==> src/rtl/sdf_delay_stage_if.sv <==
// Sample-stream bundle for the SDF radix-2 delay/butterfly stage.
//
// Handshake: in_valid qualifies a for the current cycle and has no ready
// (the stage always accepts). out_valid qualifies y, y_tag and ovf for
// exactly one cycle per produced result. y and y_tag keep their last
// value while out_valid is low.
interface sdf_delay_stage_if #(
  parameter int N = 8
);
  logic                in_valid;
  logic signed [N-1:0] a;
  logic                out_valid;
  logic signed [N-1:0] y;
  logic                y_tag;
  logic                ovf;

  // Sample source / result sink side
  modport master (
    output in_valid, a,
    input  out_valid, y, y_tag, ovf
  );

  // Butterfly stage side
  modport slave (
    input  in_valid, a,
    output out_valid, y, y_tag, ovf
  );
endinterface

==> src/rtl/sdf_delay_stage.sv <==
// Single-path delay-feedback radix-2 butterfly stage.
// A block is 2*DEPTH samples. The first half of a block is stored in the
// delay line. The second half pairs with it to emit sums at once and to
// store the differences. Those differences drain while the next block fills.
module sdf_delay_stage #(
  parameter int N     = 8,
  parameter int DEPTH = 4,
  parameter int SCALE = 0
) (
  input  logic               clk,
  input  logic               clear,
  sdf_delay_stage_if.slave   bus
);

  localparam int CW = $clog2(DEPTH) + 1;

  // Sequencing state and the delay line. Entries are one bit wider than a
  // sample so that an unsaturated difference survives storage.
  logic [CW-1:0]     r_cnt;
  logic              r_primed;
  logic signed [N:0] r_dly [DEPTH];

  // Registered outputs
  logic signed [N-1:0] r_y;
  logic                r_y_tag;
  logic                r_out_valid;
  logic                r_ovf;

  logic                w_phase;
  logic signed [N:0]   w_dout;
  logic signed [N:0]   w_a_ext;
  logic signed [N:0]   w_sum;
  logic signed [N:0]   w_diff;
  logic signed [N:0]   w_fmt_in;
  logic signed [N:0]   w_push;
  logic signed [N-1:0] w_fmt_y;
  logic                w_sat;

  // The counter wraps at 2*DEPTH by plain overflow because DEPTH is a power
  // of two. Its MSB separates the fill half from the compute half.
  assign w_phase = r_cnt[CW-1];
  assign w_dout  = r_dly[DEPTH-1];
  assign w_a_ext = {bus.a[N-1], bus.a};
  assign w_sum   = w_dout + w_a_ext;
  assign w_diff  = w_dout - w_a_ext;

  // Route the sum (compute half) or the drained difference (fill half) to the
  // formatter. Route the new sample or the fresh difference into the line.
  assign w_fmt_in = w_phase ? w_sum  : w_dout;
  assign w_push   = w_phase ? w_diff : w_a_ext;

  // Reduce an N+1-bit result to N bits: saturate, or halve with floor
  always_comb begin
    w_sat   = 1'b0;
    w_fmt_y = w_fmt_in[N-1:0];
    if (SCALE != 0) begin
      w_fmt_y = w_fmt_in[N:1];
    end else if (w_fmt_in[N] != w_fmt_in[N-1]) begin
      w_sat   = 1'b1;
      w_fmt_y = w_fmt_in[N] ? {1'b1, {(N-1){1'b0}}} : {1'b0, {(N-1){1'b1}}};
    end
  end

  // Advance counter, delay line and outputs on every valid sample
  always_ff @(posedge clk or posedge clear) begin
    if (clear) begin
      r_cnt       <= '0;
      r_primed    <= 1'b0;
      r_y         <= '0;
      r_y_tag     <= 1'b0;
      r_out_valid <= 1'b0;
      r_ovf       <= 1'b0;
      for (int i = 0; i < DEPTH; i++) begin
        r_dly[i] <= '0;
      end
    end else begin
      r_out_valid <= 1'b0;
      r_ovf       <= 1'b0;
      if (bus.in_valid) begin
        r_cnt <= r_cnt + CW'(1);
        if (r_cnt == {CW{1'b1}}) begin
          r_primed <= 1'b1;
        end
        r_dly[0] <= w_push;
        for (int i = 1; i < DEPTH; i++) begin
          r_dly[i] <= r_dly[i-1];
        end
        if (w_phase) begin
          r_y         <= w_fmt_y;
          r_y_tag     <= 1'b0;
          r_out_valid <= 1'b1;
          r_ovf       <= w_sat;
        end else if (r_primed) begin
          r_y         <= w_fmt_y;
          r_y_tag     <= 1'b1;
          r_out_valid <= 1'b1;
          r_ovf       <= w_sat;
        end
      end
    end
  end

  assign bus.y         = r_y;
  assign bus.y_tag     = r_y_tag;
  assign bus.out_valid = r_out_valid;
  assign bus.ovf       = r_ovf;

endmodule

==> src/flat_wrapper.sv <==
// flat-port wrapper written by rule: the top's interface ports become plain ports
module sdf_delay_stage_flat 
#(
  parameter int N     = 8,
  parameter int DEPTH = 4,
  parameter int SCALE = 0
)
  (clk, clear, bus_in_valid, bus_a, bus_out_valid, bus_y, bus_y_tag, bus_ovf);
  sdf_delay_stage_if #(.N(N)) bus_i ();
  input  logic clk;
  input  logic clear;
  input wire logic [$bits(bus_i.in_valid)-1:0] bus_in_valid;
  input wire logic [$bits(bus_i.a)-1:0] bus_a;
  output wire logic [$bits(bus_i.out_valid)-1:0] bus_out_valid;
  output wire logic [$bits(bus_i.y)-1:0] bus_y;
  output wire logic [$bits(bus_i.y_tag)-1:0] bus_y_tag;
  output wire logic [$bits(bus_i.ovf)-1:0] bus_ovf;
  assign bus_i.in_valid = bus_in_valid;
  assign bus_i.a = bus_a;
  assign bus_out_valid = bus_i.out_valid;
  assign bus_y = bus_i.y;
  assign bus_y_tag = bus_i.y_tag;
  assign bus_ovf = bus_i.ovf;
  sdf_delay_stage #(.N(N), .DEPTH(DEPTH), .SCALE(SCALE)) u_core (.clk(clk), .clear(clear), .bus(bus_i));
endmodule
==> config.mk <==
export PLATFORM = asap7
export DESIGN_NAME = sdf_delay_stage_flat
export DESIGN_NICKNAME = d
export VERILOG_FILES = /design/src/rtl/sdf_delay_stage_if.sv /design/src/rtl/sdf_delay_stage.sv /design/src/flat_wrapper.sv
export SDC_FILE = /design/constraint.sdc
export NUM_CORES = 1
export LEC_CHECK = 0
export BUFFER_PORTS_ARGS = -buffer_cell BUFx2_ASAP7_75t_R
export CORE_ASPECT_RATIO = 1.4
export CORE_MARGIN = 3
export CORE_UTILIZATION = 50
export CORNER = TC
export DETAILED_ROUTE_END_ITERATION = 10
export MAX_ROUTING_LAYER = M5
export PLACE_DENSITY = 0.8
export SLEW_MARGIN = 5
export SYNTH_ARGS = -nofsm -noshare
export SYNTH_HDL_FRONTEND = slang
export SYNTH_SLANG_ARGS = --single-unit
==> constraint.sdc <==
# times in ps, capacitances in fF
create_clock -name clk -period 465 [get_ports clk]
set_input_delay 0 -clock clk [delete_from_list [all_inputs] [get_ports clk]]
set_output_delay 0 -clock clk [all_outputs]
set_load 2 [all_outputs]
==> results of run 1 <==
stage by stage:
step                std cells  worst slack (ps)  area [um^2]
CTS                       475             54.93        52.43
finish                    475             53.35        52.43
global placement          459             64.45        51.10
detailed placement        459             59.02        51.10
global route              475             37.66        52.43
floorplan                 372             78.10        48.76
state kept, by name (all words and copies together) (netlist names):
| register | count |
|---|---|
| u_core.r_dly | 27 |
| u_core.w_dout | 9 |
| u_core.bus.y | 8 |
| u_core.r_cnt | 3 |
| u_core.bus.out_valid | 1 |
| u_core.bus.ovf | 1 |
| u_core.bus.y_tag | 1 |
| u_core.r_primed | 1 |
final cells by class:
type | instances | area share (%)
inverters | 42 | 3.587
flip-flops and latches | 51 | 36.87
tie cells | 51 | 4.255
clock buffers | 5 | 0.9733
repair buffers | 32 | 4.533
multi-input cells | 209 | 44.77
clock inverters | 3 | 0.4449
well taps | 82 | 4.561
how the worst max path moves through the flow:
stage | start | end | slack [ps] | cells past startpoint
after floorplan | u_core.w_dout[0] | u_core.bus.y[0] | 78 | 11
after global placement | u_core.w_dout[0] | u_core.bus.y[5] | 64 | 11
after detailed placement | u_core.w_dout[0] | u_core.bus.y[5] | 59 | 11
after CTS | u_core.w_dout[0] | u_core.bus.y[6] | 55 | 11
after global routing | u_core.w_dout[0] | u_core.bus.y[6] | 38 | 11
final | u_core.w_dout[0] | u_core.bus.y[6] | 53 | 11
repair_timing:
item,4_1_cts,5_1_grt
endpoints found under the setup margin,0,0
hold buffers,8,0
hold endpoints to repair,60,0
power groups by stage:
| stage | Sequential (W) | Combinational, W | Clock (W) |
|---|---|---|---|
| 2_1_floorplan | 0.000232 | 0.000272 | 0 |
| 3_5_place_dp | 0.000238 | 0.000300 | 0 |
| 3_3_place_gp | 0.000237 | 0.000296 | 0 |
| 5_1_grt | 0.000236 | 0.000317 | 0.0000705 |
| 4_1_cts | 0.000233 | 0.000302 | 0.0000667 |
| 6_report | 0.000233 | 0.000300 | 0.0000652 |
cells in the mapped netlist, types with 5 or more instances:
cell,count
AND3x1,7
AO22x1,7
OA211x2,8
NAND2x1,48
AO21x1,9
XNOR2x2,18
DFFASRHQNx1,51
INVx1,40
BUFx2,11
OR3x1,8
OAI21x1,6
AND2x2,15
OA21x2,38
AO22x2,6
BUFx6f,5
MAJx2,10
AOI21x1,5
worst reg2reg max path, stage delays in order (launching register included):
cell and delay (ps):
DFFASRHQNx1 79, INVx1 19, AND2x2 26, FAx1 20
INVx1 26, FAx1 39, MAJx2 34, OA211x2 26
OA211x2 27, OA31x2 38, OA21x2 37, OA22x2 27
cell families after synthesis:
| group | after synthesis | synth area share (%) |
|---|---|---|
| simple gates | 86 | 16.53 |
| compound gates | 88 | 22.01 |
| fa+ha+maj | 14 | 4.571 |
| buf+inv | 61 | 7.984 |
| flops | 51 | 41.52 |
| other cells | 1 | 0.09393 |
| xor+xnor | 21 | 7.295 |
metal layers:
layer / global-route usage (%) / routed length [um] / vias to the layer above
M2: 8.293 / 285 / 1675
M7: - / 0 / -
M1: - / - / 1135
M5: 1.097 / 20 / 0
M4: 1.038 / 41 / 20
M6: - / 0 / 0
M3: 8.125 / 405 / 90
==> flow_metrics.env, run 1 <==
export IMPL_status="finished clean"
export IMPL_pwr_share_clk_pct=10.9
export IMPL_internal_power_w=0.0003797
export IMPL_report_final_hold_viol_count=0
export IMPL_synth_cells=322
export IMPL_switching_share_pct=36.47
export IMPL_finalSetupViolations=0
export IMPL_dp_hpwl_um=581.2
export IMPL_min_period_over_period_pct=88.53
export IMPL_p_leak_nw=32.24
export IMPL_grt_usage_pct=5.009
export IMPL_max_stage_delay_ps=79
export IMPL_yosys_warnings=1
export IMPL_power_w=0.0005977
export IMPL_max_cap_violations=0
export IMPL_first_pass_iters=4
export IMPL_hold_ws_ps=2.093
export IMPL_worstPathRequired_ps=508
export IMPL_worstSetupPathType="reg -> reg"
export IMPL_cp_start_kind="register"
export IMPL_ff_latch_area_um2=19.33
export IMPL_grt_max_degree=52
export IMPL_regToRegEndpoint="u_core.bus.y[6]"
export IMPL_ys_flop_type="DFFASRHQNx1"
export IMPL_slowest_stage="DFFASRHQNx1"
export IMPL_power_frac_comb_pct=50.1
export IMPL_htree_levels=2
export IMPL_fin_nets=407
export IMPL_cp_top_family="compound AO/OA/AOI/OAI gates"
export IMPL_place_gp_congestion=0.5846
export IMPL_critical_path_arrival_ps=455
export IMPL_maxSlewViolCount=0
export IMPL_rsz0062_at_grt="false"
export IMPL_viasPerCell=6.147
export IMPL_final_setup_tns_ps=0
export IMPL_num_antenna_cells=0
export IMPL_numCtsBuffers=5
export IMPL_area_delta_synth_final_pct=12.58
export IMPL_end_kind="register"
export IMPL_synth_seq_cells=51
export IMPL_fin_worst_skew_ps=3.980
export IMPL_vias=2920
export IMPL_worstPathMaxFanout=9
export IMPL_cts_tree="built"
export IMPL_nFillCells=473
export IMPL_drt_iter0_drc=31
export IMPL_cts_buffer_depth=2
export IMPL_start_util_pct=51.94
export IMPL_synthDominantAreaCellType="DFFASRHQNx1"
export IMPL_power_switching_w=0.0002180
export IMPL_ys_async_sr_fraction_pct=100.0
export IMPL_grt_pass1_vias=2709
export IMPL_avgSynthCellArea_um2=0.1446
export IMPL_drt_total_wl_um=753
export IMPL_gr_total_overflow=0
export IMPL_clk_latency_ps=59
export IMPL_worst_slew_pin_slew_ps=225.0
export IMPL_io_buffer_count=21
export IMPL_drc=0
export IMPL_multiInputGateArea_um2=23.47
export IMPL_fp_dieH_um=17.42
export IMPL_yosysUniqueCellTypes=36
export IMPL_num_io_pins=22
export IMPL_rows=41
export IMPL_die_area_um2=246.6
export IMPL_die_x_um=14.16
export IMPL_core_area_um2=89.67
export IMPL_crit_chain="INVx1, AND2x2, FAx1, INVx1, FAx1, MAJx2, OA211x2, OA211x2, OA31x2, OA21x2, OA22x2"
export IMPL_clk_pin_slew_ps=29
export IMPL_reg2regPathDepth=11
export IMPL_ir_drop_v=0.003452
export IMPL_final_util_pct=58.47
export IMPL_layout_common_cells="DFFASRHQNx1, TIEHIx1, NAND2x1"
export IMPL_ctsResizeCount=0
export IMPL_clkSinkCount=51
export IMPL_max_freq_mhz=2429
export IMPL_pwr_share_seq_pct=39.0
export IMPL_cts_setup_buffers=0
export IMPL_drive_gt1_share_pct=36.64
export IMPL_root_buffer="BUFx4"
export IMPL_grt_pass1_wl_mm=1.271
export IMPL_hold_class="in -> async"
export IMPL_syn_area_um2=46.57
export IMPL_worstReg2RegStart="u_core.w_dout[0]"
export IMPL_antenna_left=0
export IMPL_path_buf_inv=2
export IMPL_relSlewSlack_pct=29.69
export IMPL_rrSetupSlack_ps=53
export IMPL_power_density_mw_per_mm2=11400
export IMPL_period_minus_slack_ps=411.7
export IMPL_wl_per_cell_um=1.585
export IMPL_yosys_top_cells_area="DFFASRHQNx1, NAND2x1, OA21x2"
export IMPL_synth_top_cell_area_share_pct=41.52
export IMPL_yosysSeqAreaShare_pct=41.52
Note: power is estimated with default switching activity, not from simulation.
==> inputs of run 2 (changes only) <==
Settings changed: CORE_ASPECT_RATIO 1.4 to 1.25, GPL_ROUTABILITY_DRIVEN set to 0.
==> flow_metrics.env, run 2 (synthesized netlist as in run 1, its figures left out) <==
export IMPL_period_minus_slack_ps=414.7
export IMPL_num_antenna_cells=0
export IMPL_relSlewSlack_pct=30.64
export IMPL_status="finished clean"
export IMPL_reg2regPathDepth=11
export IMPL_core_area_um2=90.41
export IMPL_max_freq_mhz=2411
export IMPL_ir_drop_v=0.002828
export IMPL_fp_dieH_um=16.79
export IMPL_max_cap_violations=0
export IMPL_start_util_pct=51.51
export IMPL_clkSinkCount=51
export IMPL_worstPathMaxFanout=9
export IMPL_regToRegEndpoint="u_core.bus.y[6]"
export IMPL_dp_cells=455
export IMPL_power_density_mw_per_mm2=11430
export IMPL_gr_total_overflow=0
export IMPL_area_delta_synth_final_pct=12.33
export IMPL_drt_total_wl_um=759
export IMPL_io_buffer_count=21
export IMPL_fin_nets=407
export IMPL_worst_slew_pin_slew_ps=222.0
export IMPL_nFillCells=464
export IMPL_final_cells=470
export IMPL_drt_iter0_drc=76
export IMPL_critical_path_arrival_ps=457
export IMPL_layout_common_cells="DFFASRHQNx1, TIEHIx1, NAND2x1"
export IMPL_maxSlewViolCount=0
export IMPL_m2_length_um=282
export IMPL_die_area_um2=245.6
export IMPL_antenna_left=0
export IMPL_rrSetupSlack_ps=50
export IMPL_cts_buffer_depth=2
export IMPL_rows=39
export IMPL_largest_register="u_core.r_dly"
export IMPL_worstPathRequired_ps=507
export IMPL_min_period_over_period_pct=89.19
export IMPL_clk_latency_ps=57
export IMPL_largest_reg_flops=27
export IMPL_htree_levels=2
export IMPL_worstReg2RegStart="u_core.w_dout[0]"
export IMPL_viasPerCell=6.128
export IMPL_vias=2880
export IMPL_cts_tree="built"
export IMPL_grt_max_degree=52
export IMPL_fin_worst_skew_ps=4.970
export IMPL_holdPathEnd="u_core.r_dly[27]"
export IMPL_clk_pin_slew_ps=41
export IMPL_grt_pass1_vias=2809
export IMPL_root_buffer="BUFx2"
export IMPL_drive_gt1_share_pct=36.48
export IMPL_finalSetupViolations=0
export IMPL_dp_hpwl_um=575.7
export IMPL_die_x_um=14.63
export IMPL_final_util_pct=57.86
export IMPL_grt_pass1_wl_mm=1.271
export IMPL_report_final_hold_viol_count=0
export IMPL_rsz0062_at_grt="false"
export IMPL_cts_setup_buffers=0
export IMPL_m4_wirelength_um=37
export IMPL_m3_length_um=407
export IMPL_hold_ws_ps=3.808
export IMPL_hold_start="bus_a[0]"
export IMPL_p_leak_nw=32.28
export IMPL_power_w=0.0005977
export IMPL_wl_per_cell_um=1.615
export IMPL_cp_start_kind="register"
export IMPL_worstSetupPathType="reg -> reg"
export IMPL_holdPathStages=5
export IMPL_end_kind="register"
export IMPL_hold_class="in -> reg"
export IMPL_num_io_pins=22
export IMPL_numCtsBuffers=5
export IMPL_first_pass_iters=4
export IMPL_grt_usage_pct=4.973
export IMPL_final_setup_tns_ps=0
export IMPL_drc=0
## run 2: routing by layer
metal	up-vias	GRT usage (%)	part of all wire (%)
M1	1133	-	-
M4	18	0.6611	4.9
M7	-	-	0
M3	112	8.189	54
M2	1617	7.938	37
M6	0	-	0
M5	0	1.642	4.2
## run 2: layout make-up
cell class	instances	area [um^2]	share of cell area, %
flip-flops and latches	51	19.33	36.96
multi-input cells	209	23.47	44.87
clock buffers	7	0.7436	1.421
well taps	78	2.274	4.348
repair buffers	32	2.377	4.543
tie cells	51	2.231	4.264
inverters	42	1.881	3.595
## run 2: critical path, stage by stage (launching register included)
cell	delay, ps
DFFASRHQNx1	82
INVx1	18
AND2x2	26
FAx1	21
INVx1	27
FAx1	39
MAJx2	34
OA211x2	26
OA211x2	27
OA31x2	38
OA21x2	36
OA22x2	27
## run 2: stage by stage
step / setup WS [ps] / instance area (um^2)
finish: 50.26 / 52.31
global route: 36.30 / 52.31
CTS: 50.22 / 52.24
detailed placement: 57.21 / 50.99
global placement: 65.68 / 50.99
floorplan: 78.10 / 48.76
## run 2: repair_timing
item	in CTS	in global routing
endpoints found under the hold margin	56	1
hold buffers	7	1
gates resized for setup	0	0
## run 2: how the worst max path moves through the flow
| stage | start | to | slack (ps) | cells after the start |
|---|---|---|---|---|
| 3_5_place_dp | u_core.w_dout[0] | u_core.bus.y[5] | 57 | 11 |
| 5_1_grt | u_core.w_dout[0] | u_core.bus.y[6] | 36 | 11 |
| 6_report | u_core.w_dout[0] | u_core.bus.y[6] | 50 | 11 |
| 2_1_floorplan | u_core.w_dout[0] | u_core.bus.y[0] | 78 | 11 |
| 4_1_cts | u_core.w_dout[0] | u_core.bus.y[6] | 50 | 11 |
| 3_3_place_gp | u_core.w_dout[0] | u_core.bus.y[5] | 66 | 11 |
## run 2: power by group
group          internal (W)  switching, W  leakage [nW]
registers          0.000196     0.0000358          9.59
logic              0.000160      0.000140          21.8
clock network     0.0000272     0.0000378         0.887
==> inputs of run 3 (changes only) <==
Settings changed: CORE_MARGIN 3 to not set, SKIP_LAST_GASP set to 1.
==> flow_metrics.env, run 3 (synthesized netlist as in run 1, its figures left out) <==
export IMPL_cts_hold_buf=7
export IMPL_core_area_um2=90.41
export IMPL_root_buffer="BUFx2"
export IMPL_power_density_mw_per_mm2=11450
export IMPL_gr_total_overflow=0
export IMPL_final_cells=470
export IMPL_pwr_share_clk_pct=11.3
export IMPL_final_setup_tns_ps=0
export IMPL_max_cap_violations=0
export IMPL_dp_cells=455
export IMPL_drt_total_wl_um=693
export IMPL_num_antenna_cells=0
export IMPL_grt_max_degree=52
export IMPL_drc=0
export IMPL_wl_per_cell_um=1.474
export IMPL_p_leak_nw=32.29
export IMPL_num_io_pins=22
export IMPL_grt_usage_pct=8.814
export IMPL_m4_wirelength_um=39
export IMPL_worstPathRequired_ps=507
export IMPL_reg2regPathDepth=11
export IMPL_vias=2854
export IMPL_antenna_left=0
export IMPL_grt_pass1_wl_mm=1.219
export IMPL_ctsResizeCount=0
export IMPL_viasPerCell=6.072
export IMPL_design_area_um2=52.31
export IMPL_status="finished clean"
export IMPL_min_period_over_period_pct=89.31
export IMPL_rows=39
export IMPL_power_frac_comb_pct=49.8
export IMPL_internal_power_w=0.0003844
export IMPL_relSlewSlack_pct=32.60
export IMPL_drive_gt1_share_pct=36.48
export IMPL_largest_register="u_core.r_dly"
export IMPL_numCtsBuffers=5
export IMPL_period_minus_slack_ps=415.3
export IMPL_final_util_pct=57.86
export IMPL_critical_path_arrival_ps=458
export IMPL_ir_drop_v=0.003109
export IMPL_cp_endpoint="u_core.bus.y[6]"
export IMPL_nFillCells=436
export IMPL_layout_common_cells="DFFASRHQNx1, TIEHIx1, NAND2x1"
export IMPL_clkSinkCount=51
export IMPL_m3_length_um=369
export IMPL_fin_nets=406
export IMPL_switching_share_pct=35.79
export IMPL_place_area_um2=50.99
export IMPL_start_util_pct=51.51
export IMPL_drt_iter0_drc=84
export IMPL_cp_start_kind="register"
export IMPL_rsz0062_at_grt="false"
export IMPL_grt_pass1_vias=2789
export IMPL_rrSetupSlack_ps=50
export IMPL_die_x_um=10.63
export IMPL_worstPathMaxFanout=9
export IMPL_pwr_share_seq_pct=38.8
export IMPL_die_area_um2=136.0
export IMPL_clk_pin_slew_ps=44
export IMPL_worst_slew_pin_slew_ps=215.7
export IMPL_finalSetupViolations=0
export IMPL_critPathLaunch="u_core.w_dout[0]"
export IMPL_worstReg2RegStart="u_core.w_dout[0]"
export IMPL_worstSetupPathType="reg -> reg"
export IMPL_largest_reg_flops=27
export IMPL_cts_buffer_depth=2
export IMPL_maxSlewViolCount=0
export IMPL_dp_hpwl_um=516
export IMPL_io_buffer_count=21
export IMPL_cts_tree="built"
export IMPL_cts_setup_buffers=0
export IMPL_first_pass_iters=4
export IMPL_htree_levels=2
export IMPL_hold_class="in -> reg"
export IMPL_regToRegEndpoint="u_core.bus.y[6]"
export IMPL_area_delta_synth_final_pct=12.33
export IMPL_clk_latency_ps=58
export IMPL_end_kind="register"
export IMPL_fp_dieH_um=12.79
export IMPL_m2_length_um=260
export IMPL_fin_worst_skew_ps=5.968
export IMPL_max_freq_mhz=2408
export IMPL_report_final_hold_viol_count=0
export IMPL_power_switching_w=0.0002143
==> run 3: changes by cell type in the layout (fill, tap and decap cells not counted), sizes merged <==
| cell | change |
|---|---|
| BUF | -1 |
| INV | +1 |
==> run 3: power groups by stage <==
stage	Clock [W]	Combinational [W]	Sequential [W]
after floorplan	0	0.000272	0.000232
after global placement	0	0.000294	0.000236
after detailed placement	0	0.000297	0.000238
after CTS	0.0000694	0.000300	0.000233
after global routing	0.0000730	0.000314	0.000236
final	0.0000680	0.000298	0.000232
==> run 3: area by class of cell <==
cell class / instances / area [um^2] / share of cell area [%]
multi-input combinational: 209 / 23.47 / 44.87
timing repair buffer: 31 / 2.304 / 4.404
sequential: 51 / 19.33 / 36.96
tie: 51 / 2.231 / 4.264
inverter: 42 / 1.881 / 3.595
clock inverter: 1 / 0.07290 / 0.1394
tap: 78 / 2.274 / 4.348
clock buffer: 7 / 0.7436 / 1.421
==> run 3: metal layers <==
metal	global-route usage [%]	share of wire [%]
M5	2.261	3.2
M4	1.265	5.6
M6	-	0
M7	-	0
M3	15.04	53
M2	14.16	38
==> run 3: worst max-delay path, cell delays in order (launching register included) <==
cell and delay (ps):
DFFASRHQNx1 82, INVx1 18, AND2x2 26, FAx1 20, INVx1 26, FAx1 38, MAJx2 34, OA211x2 27
OA211x2 27, OA31x2 38, OA21x2 36, OA22x2 27
==> run 3: worst min path at each step <==
stage,start,end,slack (ps),cells past startpoint
finish,bus_a[1],u_core.r_dly[28],3,5
CTS,bus_a[1],u_core.r_dly[28],1,5
global route,bus_a[1],u_core.r_dly[28],1,5
global placement,bus_a[0],u_core.r_dly[27],50,4
detailed placement,bus_a[0],u_core.r_dly[27],49,4
floorplan,bus_a[1],u_core.r_dly[28],25,3
==> run 3: through the flow <==
step            power, W  hold WS [ps]  setup WS, ps
6_report       0.0005988         2.938         49.71
5_1_grt        0.0006222         1.445         36.58
4_1_cts        0.0006018         1.428         52.25
3_5_place_dp   0.0005356         49.39         59.19
3_3_place_gp   0.0005307         49.85         66.02
2_1_floorplan  0.0005041         24.65         78.10
